`config.mk`:
```
export PLATFORM = ihp-sg13g2
export DESIGN_NAME = mux_nto1_rr
export DESIGN_NICKNAME = d
export VERILOG_FILES = /design/src/rtl/mux_nto1_rr.sv
export SDC_FILE = /design/constraint.sdc
export NUM_CORES = 1
export LEC_CHECK = 0
export ABC_AREA = 1
export BUFFER_PORTS_ARGS = -buffer_cell sg13g2_buf_2
export CORE_UTILIZATION = 47
export DETAILED_ROUTE_END_ITERATION = 10
export PLACE_DENSITY = 0.78
export SLEW_MARGIN = 20
export SYNTH_ARGS = -nofsm -noshare
export SYNTH_HDL_FRONTEND = slang
export SYNTH_SLANG_ARGS = --single-unit
export TNS_END_PERCENT = 50
```
`constraint.sdc`:
```
create_clock -name clk -period 2.35 [get_ports clk]
set_input_delay 0.705 -clock clk [delete_from_list [all_inputs] [get_ports clk]]
set_output_delay 0.705 -clock clk [all_outputs]
set_load 0.02 [all_outputs]
```
`src/rtl/mux_nto1_rr.sv`:
```
// mux_nto1_rr: N-to-1 registered multiplexer with a one-word output register.
// Grants channels round-robin, starting the search after the last granted channel.
// Define MUX_NTO1_FIXED_PRIO_EN for fixed priority instead: the lowest requesting
// index wins and no round-robin pointer is kept. The interface is the same in both builds.
//
// Ports:
//   clk       - clock, rising edge
//   rst       - asynchronous active-high reset
//   in_valid  - per-channel request, bit i = channel i
//   in_data   - channel data, channel i at [i*W +: W]
//   in_ready  - per-channel accept (combinational), at most one bit high
//   out_valid - output register holds a word
//   out_data  - selected word (registered)
//   out_ch    - index of the channel that supplied out_data (registered)
//   out_ready - downstream accept
module mux_nto1_rr #(
    parameter int unsigned N = 4,
    parameter int unsigned W = 8,
    localparam int unsigned CW = (N > 2) ? $clog2(N) : 1
) (
    input  logic            clk,
    input  logic            rst,
    input  logic [N-1:0]    in_valid,
    input  logic [N*W-1:0]  in_data,
    output logic [N-1:0]    in_ready,
    output logic            out_valid,
    output logic [W-1:0]    out_data,
    output logic [CW-1:0]   out_ch,
    input  logic            out_ready
);

    typedef enum logic {
        EMPTY = 1'b0,
        FULL  = 1'b1
    } state_e;

    state_e          state_q, state_d;
    logic [W-1:0]    data_q, data_d;
    logic [CW-1:0]   ch_q, ch_d;
`ifndef MUX_NTO1_FIXED_PRIO_EN
    logic [CW-1:0]   last_q, last_d;
    int unsigned     cand;
`endif

    logic            gnt_found;
    int unsigned     gnt_idx;
    logic            can_load;
    logic            xfer;

    // Grant search over requesting channels
    always_comb begin
        gnt_found = 1'b0;
        gnt_idx   = 0;
`ifdef MUX_NTO1_FIXED_PRIO_EN
        for (int unsigned i = 0; i < N; i++) begin
            if (!gnt_found && in_valid[i]) begin
                gnt_found = 1'b1;
                gnt_idx   = i;
            end
        end
`else
        cand = 0;
        // Offsets 1..N from last, so last itself is searched at the very end
        for (int unsigned k = 1; k <= N; k++) begin
            cand = 32'(last_q) + k;
            if (cand >= N) begin
                cand = cand - N;
            end
            if (!gnt_found && in_valid[cand]) begin
                gnt_found = 1'b1;
                gnt_idx   = cand;
            end
        end
`endif
    end

    // Load permission and transfer; reset blocks any accept
    always_comb begin
        can_load = (state_q == EMPTY) || out_ready;
        xfer     = gnt_found && can_load && !rst;
    end

    // FSM state register
    always_ff @(posedge clk or posedge rst) begin
        if (rst) begin
            state_q <= EMPTY;
        end else begin
            state_q <= state_d;
        end
    end

    // FSM next-state
    always_comb begin
        state_d = state_q;
        case (state_q)
            EMPTY: begin
                if (xfer) begin
                    state_d = FULL;
                end
            end
            FULL: begin
                if (xfer) begin
                    state_d = FULL;
                end else if (out_ready) begin
                    state_d = EMPTY;
                end
            end
            default: state_d = EMPTY;
        endcase
    end

    // FSM outputs
    always_comb begin
        in_ready  = '0;
        out_valid = (state_q == FULL);
        if (xfer) begin
            in_ready[gnt_idx] = 1'b1;
        end
    end

    // Datapath next values: capture on transfer, hold otherwise
    always_comb begin
        data_d = data_q;
        ch_d   = ch_q;
`ifndef MUX_NTO1_FIXED_PRIO_EN
        last_d = last_q;
`endif
        if (xfer) begin
            data_d = in_data[gnt_idx*W +: W];
            ch_d   = CW'(gnt_idx);
`ifndef MUX_NTO1_FIXED_PRIO_EN
            last_d = CW'(gnt_idx);
`endif
        end
    end

    // Datapath registers; last resets to N-1 so channel 0 is searched first
    always_ff @(posedge clk or posedge rst) begin
        if (rst) begin
            data_q <= '0;
            ch_q   <= '0;
`ifndef MUX_NTO1_FIXED_PRIO_EN
            last_q <= CW'(N - 1);
`endif
        end else begin
            data_q <= data_d;
            ch_q   <= ch_d;
`ifndef MUX_NTO1_FIXED_PRIO_EN
            last_q <= last_d;
`endif
        end
    end

    assign out_data = data_q;
    assign out_ch   = ch_q;

endmodule

```
==> flow_summary.yaml, run 1 <==
critical_path:
  cp-end-kind: "primary output"
  critical_path_required_ns: 1.64
  crit_path_start_kind: "input pin"
  path_max_fanout: 4
  critical_path_class: "input pin to primary output"
  r2r_slack_ns: 0.46
  r2r_start: "last_q[0]"
  crit_end: "in_ready[3]"
  rr_endpoint: "out_data[4]"
  startpoint: "in_valid[3]"
  reg2regPathDepth: 14
  worst-endpoint-arrival_ns: 1.61
clocking:
  path_clk_slew_ns: 0.09
  tritoncts: "done"
  clock_path_buffers: 2
  cts_max_level: 1
  clock_latency_ns: 0.18
  numCtsBuffers: 3
  cts_num_sinks: 13
  cts-root-buf: "buf_2"
  cts_hold_buf: 0
worst_hold_path:
  min_path_cells: 2
  hold_class: "flip-flop to flip-flop"
timing:
  finalClockSkew_ns: 0.001093
  worst_slack_ns: 0.03206
  holdWs_ns: 0.3017
  min_period_over_period: 0.9864
  period_minus_slack_ns: 2.318
  slew_headroom: 0.9150
  drv_fanout: 0
  timing.final.setup_violations: 0
  rsz0062_at_grt: "true"
  tightest_slew_ns: 0.2132
  hold_violations: 0
  max_freq_mhz: 431.4
  finalMaxSlewViolations: 0
  fin_setup_tns_ns: 0
route:
  wirelength_um: 5261
  detail-route-antenna-nets: 0
  via_per_inst: 5.441
  wl_per_cell_um: 22.11
  drt_first_pass_iters: 4
  dr_total_vias: 1295
  drc: 0
  drt-initial-drc-count: 98
die:
  start_util: 0.5111
  io_pins: 54
  die_h_um: 100.3
  fp.coreArea_mm2: 0.003919
  die_w_um: 100.3
  tap-cell-count: 0
  die_area_mm2: 0.01006
  rows: 16
synth:
  syn_area_mm2: 0.002003
  avgSynthCellArea_um2: 11.85
  ys_warn_count: 1
  synth_seq_cells: 13
  ys_types: 21
  syn_inst: 169
  seq_area_frac_synth: 0.3179
  synth.net_count: 208
global_routing:
  grt_usage: 0.07427
  grt_max_degree: 9
  grt_pass1_wl_um: 8186
  antenna_found_initial: 0
  grt_overflow: 0
  grt_pass1_vias: 1340
placement:
  globalplace.congestion: 0.5560
  dp_slack_ns: 0.05694
  hpwl_um: 4288
  portBuffers: 53
final_layout:
  synthToLayoutAreaGrowth_pct: 29.44
  final_layout_size_suffix_gt1_frac: 0.3277
  antenna_cells: 0
  fillerInstances: 220
  utilization: 0.6616
  fin_nets: 278
flow_run:
  maxCapViolations: 0
status:
  outcome: "complete, no violations"
Yosys cell counts:
master	instances	area, um^2
inv_1	12	65.32
buf_4	2	29.03
a21oi_2	2	29.03
nand4_1	1	10.89
dfrbpq_1	13	636.9
buf_2	2	18.14
a21o_1	2	25.40
nor2b_1	16	145.2
inv_2	1	7.258
nor2_2	4	43.55
a21oi_1	5	45.36
nand2_2	4	43.55
nor3_1	3	27.22
nand3_1	31	281.2
nand2_1	33	239.5
xor2_1	1	14.52
o21ai_1	4	36.29
nor2_1	24	174.2
nand2b_1	5	45.36
xnor2_1	1	14.52
buf_8	3	70.76
per-layer routing:
metal / wire length (um) / up-vias / GRT usage
Metal2: 2894 / 568 / 0.1941
Metal3: 2212 / 35 / 0.1130
Metal5: 0 / - / 0
Metal1: - / 692 / -
Metal4: 153 / 0 / 0
what timing repair did:
| item | in CTS | in global routing |
|---|---|---|
| setup buffers | 0 | 3 |
| setup endpoints to repair | 0 | 4 |
| resized for setup | 0 | 12 |
cells by family (layout without fill, tap and decap cells):
family,Yosys count,after routing,share of synthesized area
buf+inv,20,89,0.09511
flops,13,13,0.3179
compound gates,13,13,0.06793
simple gates,121,121,0.5045
xor+xnor,2,2,0.01449
state kept, by name (all words and copies together) (netlist names):
name / count
out_valid: 1
last_q: 2
out_ch: 2
out_data: 8
layout by cell type (no fill, tap or decap), drive strengths merged:
cell,n
nand4,1
dfrbpq,13
nor3,3
nand2,37
nor2,28
nand3,31
o21ai,4
xnor2,1
inv,14
nand2b,5
buf,75
xor2,1
a21o,2
nor2b,16
a21oi,7
cell type report:
| cell class | count | area (um^2) | share of cell area |
|---|---|---|---|
| multi-input cells | 136 | 1216 | 0.4689 |
| clock buffers | 3 | 27.22 | 0.01050 |
| clock inverters | 1 | 5.443 | 0.002099 |
| repair buffers | 72 | 633.2 | 0.2442 |
| flip-flops and latches | 13 | 636.9 | 0.2456 |
| inverters | 13 | 74.39 | 0.02869 |
how the worst min path moves through the flow:
stage | from | end | slack, ns
floorplan | out_ch[1] | out_ch[1] | 0.33
global placement | out_ch[1] | out_ch[1] | 0.28
detailed placement | out_ch[1] | out_ch[1] | 0.28
CTS | out_ch[1] | out_ch[1] | 0.31
global route | out_ch[1] | out_ch[1] | 0.33
finish | out_ch[1] | out_ch[1] | 0.30
per-stage QoR:
stage | area (um^2) | instances
after floorplan | 2003 | 169
after global placement | 2482 | 231
after detailed placement | 2482 | 231
after CTS | 2515 | 235
after global routing | 2593 | 238
final | 2593 | 238
critical path, stage by stage:
cell     delay, ns
buf_2         0.07
nand2_1       0.05
nand2_2       0.07
nor2_2        0.11
buf_1         0.10
nand4_1       0.14
nand2_1       0.09
nor2b_2       0.07
nor3_2        0.10
buf_2         0.12
Power of run 1 is left out: the tool's default activity adds up to more than one toggle a clock period on the data nets, which glitch-free logic cannot reach.
==> inputs of run 2 (changes only) <==
--- a/config.mk
+++ b/config.mk
@@ -6,10 +6,9 @@
 export NUM_CORES = 1
 export LEC_CHECK = 0
 export ABC_AREA = 1
-export BUFFER_PORTS_ARGS = -buffer_cell sg13g2_buf_2
 export CORE_UTILIZATION = 47
 export DETAILED_ROUTE_END_ITERATION = 10
-export PLACE_DENSITY = 0.78
+export DONT_BUFFER_PORTS = 1
 export SLEW_MARGIN = 20
 export SYNTH_ARGS = -nofsm -noshare
 export SYNTH_HDL_FRONTEND = slang
==> run 2 against run 1 <==
First-iteration DRC count is 41% lower. Global-route usage down 1.3 points. Non-clock buffer count is 52 lower. Clock-buffer cell count did not move. Via count shrank 19%. Clock skew grew 0.0077 ns. Largest cell class unchanged. Register-to-register slack better by 0.12 ns. Critical path type unchanged.
==> flow_summary.yaml, run 2 (same netlist as run 1, synthesis figures left out) <==
status:
  outcome: "complete, no violations"
critical_path:
  max_stage_delay_ns: 0.14
  worst-endpoint-arrival_ns: 1.54
  crit_path_start_kind: "input pin"
  critPathTopFamily: "simple AND/OR/NAND/NOR gates"
  critical_path_required_ns: 1.64
  crit_end: "in_ready[0]"
  r2r_start: "last_q[0]"
  path_max_fanout: 5
  startpoint: "in_valid[3]"
  cp_slowest_cell: "o21ai_1"
  path_cells: "inv_1 -> nand2_1 -> nand2_1 -> nor2_1 -> o21ai_1 -> nand2_1 -> nor2b_2 -> nand2_1 -> nor2_1 -> buf_2"
  r2r_slack_ns: 0.58
  critical_path_class: "input pin to primary output"
  rr_endpoint: "out_data[5]"
  crit_path_frequent_cell: "nand2_1"
  cp.depth: 10
  reg2regPathDepth: 14
  worstPathBufferInverterCount: 2
  cp-end-kind: "primary output"
final_layout:
  largest_register_ffs: 8
  fin_nets: 226
  final_layout_size_suffix_gt1_frac: 0.1129
  fillerInstances: 248
  synthToLayoutAreaGrowth_pct: 3.714
  final_cell_mix: "nand2_1, nand3_1, nor2_1"
  final_common_cell: "nand2_1"
  antenna_cells: 0
die:
  tap-cell-count: 0
  io_pins: 54
  start_util: 0.5111
  fp.coreArea_mm2: 0.003919
  die_area_mm2: 0.01006
  die_h_um: 100.3
  die_w_um: 100.3
  rows: 16
global_routing:
  grt_overflow: 0
  grt_max_degree: 9
  grt_pass1_vias: 1097
  grt_usage: 0.06168
  antenna_found_initial: 0
  grt_pass1_wl_um: 6624
timing:
  max_freq_mhz: 446.0
  rsz0062_at_grt: "false"
  drv_fanout: 0
  timing.final.setup_violations: 0
  min_period_over_period: 0.9542
  fin_setup_tns_ns: 0
  finalClockSkew_ns: 0.008823
  finalMaxSlewViolations: 0
  period_minus_slack_ns: 2.242
  hold_violations: 0
  slew_headroom: 0.9077
  tightest_slew_ns: 0.2315
clocking:
  numCtsBuffers: 3
  post-cts-setup-buffer-count: 0
  cts-root-buf: "buf_2"
  clock_path_buffers: 2
  cts_num_sinks: 13
  tritoncts: "done"
  path_clk_slew_ns: 0.06
  cts_max_level: 1
  clock_latency_ns: 0.17
route:
  wirelength_um: 4326
  via_per_inst: 5.672
  drc: 0
  dr_total_vias: 1055
  drt-initial-drc-count: 58
  drt_first_pass_iters: 4
  detail-route-antenna-nets: 0
  wl_per_cell_um: 23.26
placement:
  hpwl_um: 3766
  portBuffers: 0
  globalplace.congestion: 0.5701
worst_hold_path:
  min_path_cells: 2
  min_from: "out_ch[1]"
  hold_class: "flip-flop to flip-flop"
flow_run:
  maxCapViolations: 0
==> run 2: cell count changes in the layout (fill, tap and decap cells not counted), sizes merged <==
cell | before | now
buf | 75 | 23
==> run 2: cell type report <==
cell class	instances	area, um^2	area share
multi-input combinational	136	1179	0.5677
sequential	13	636.9	0.3065
timing repair buffer	20	154.2	0.07424
inverter	13	74.39	0.03581
clock buffer	3	27.22	0.01310
clock inverter	1	5.443	0.002620
==> run 2: worst min-delay path by stage <==
stage | endpoint | slack, ns
after detailed placement | out_ch[1] | 0.36
after global placement | out_ch[1] | 0.35
after floorplan | out_ch[1] | 0.33
after CTS | out_ch[1] | 0.38
final | out_ch[1] | 0.37
after global routing | out_valid | 0.41
==> run 2: timing repair <==
item | CTS | global route
hold buffers | 0 | 0
endpoints found under the setup margin | 0 | 4
gates resized for setup | 0 | 2
==> run 2: metrics by stage <==
step                      instances  cell area (um^2)  hold WS [ns]  setup WS [ns]    util
after floorplan                 169              2003        0.3267        0.05069       -
after global placement          182              2039        0.3549        0.05044  0.5204
after detailed placement        182              2039        0.3588        0.02819  0.5204
after CTS                       186              2072        0.3784        0.02219  0.5287
after global routing            186              2077        0.4059       0.005908  0.5301
final                           186              2077        0.3728         0.1077  0.5301
==> run 2: tightest hold or removal path, cell delays in order (launching register included) <==
cell and delay, ns:
dfrbpq_1 0.24, inv_1 0.05, a21oi_1 0.06
==> run 2: layer usage <==
layer   global-route usage  wire, um  vias up
Metal1                   -         -      586
Metal2              0.1498      2369      457
Metal3              0.1025      1899       12
Metal4                   0        57        0
Metal5                   0         0        -
Power of run 2 is left out for the same reason.
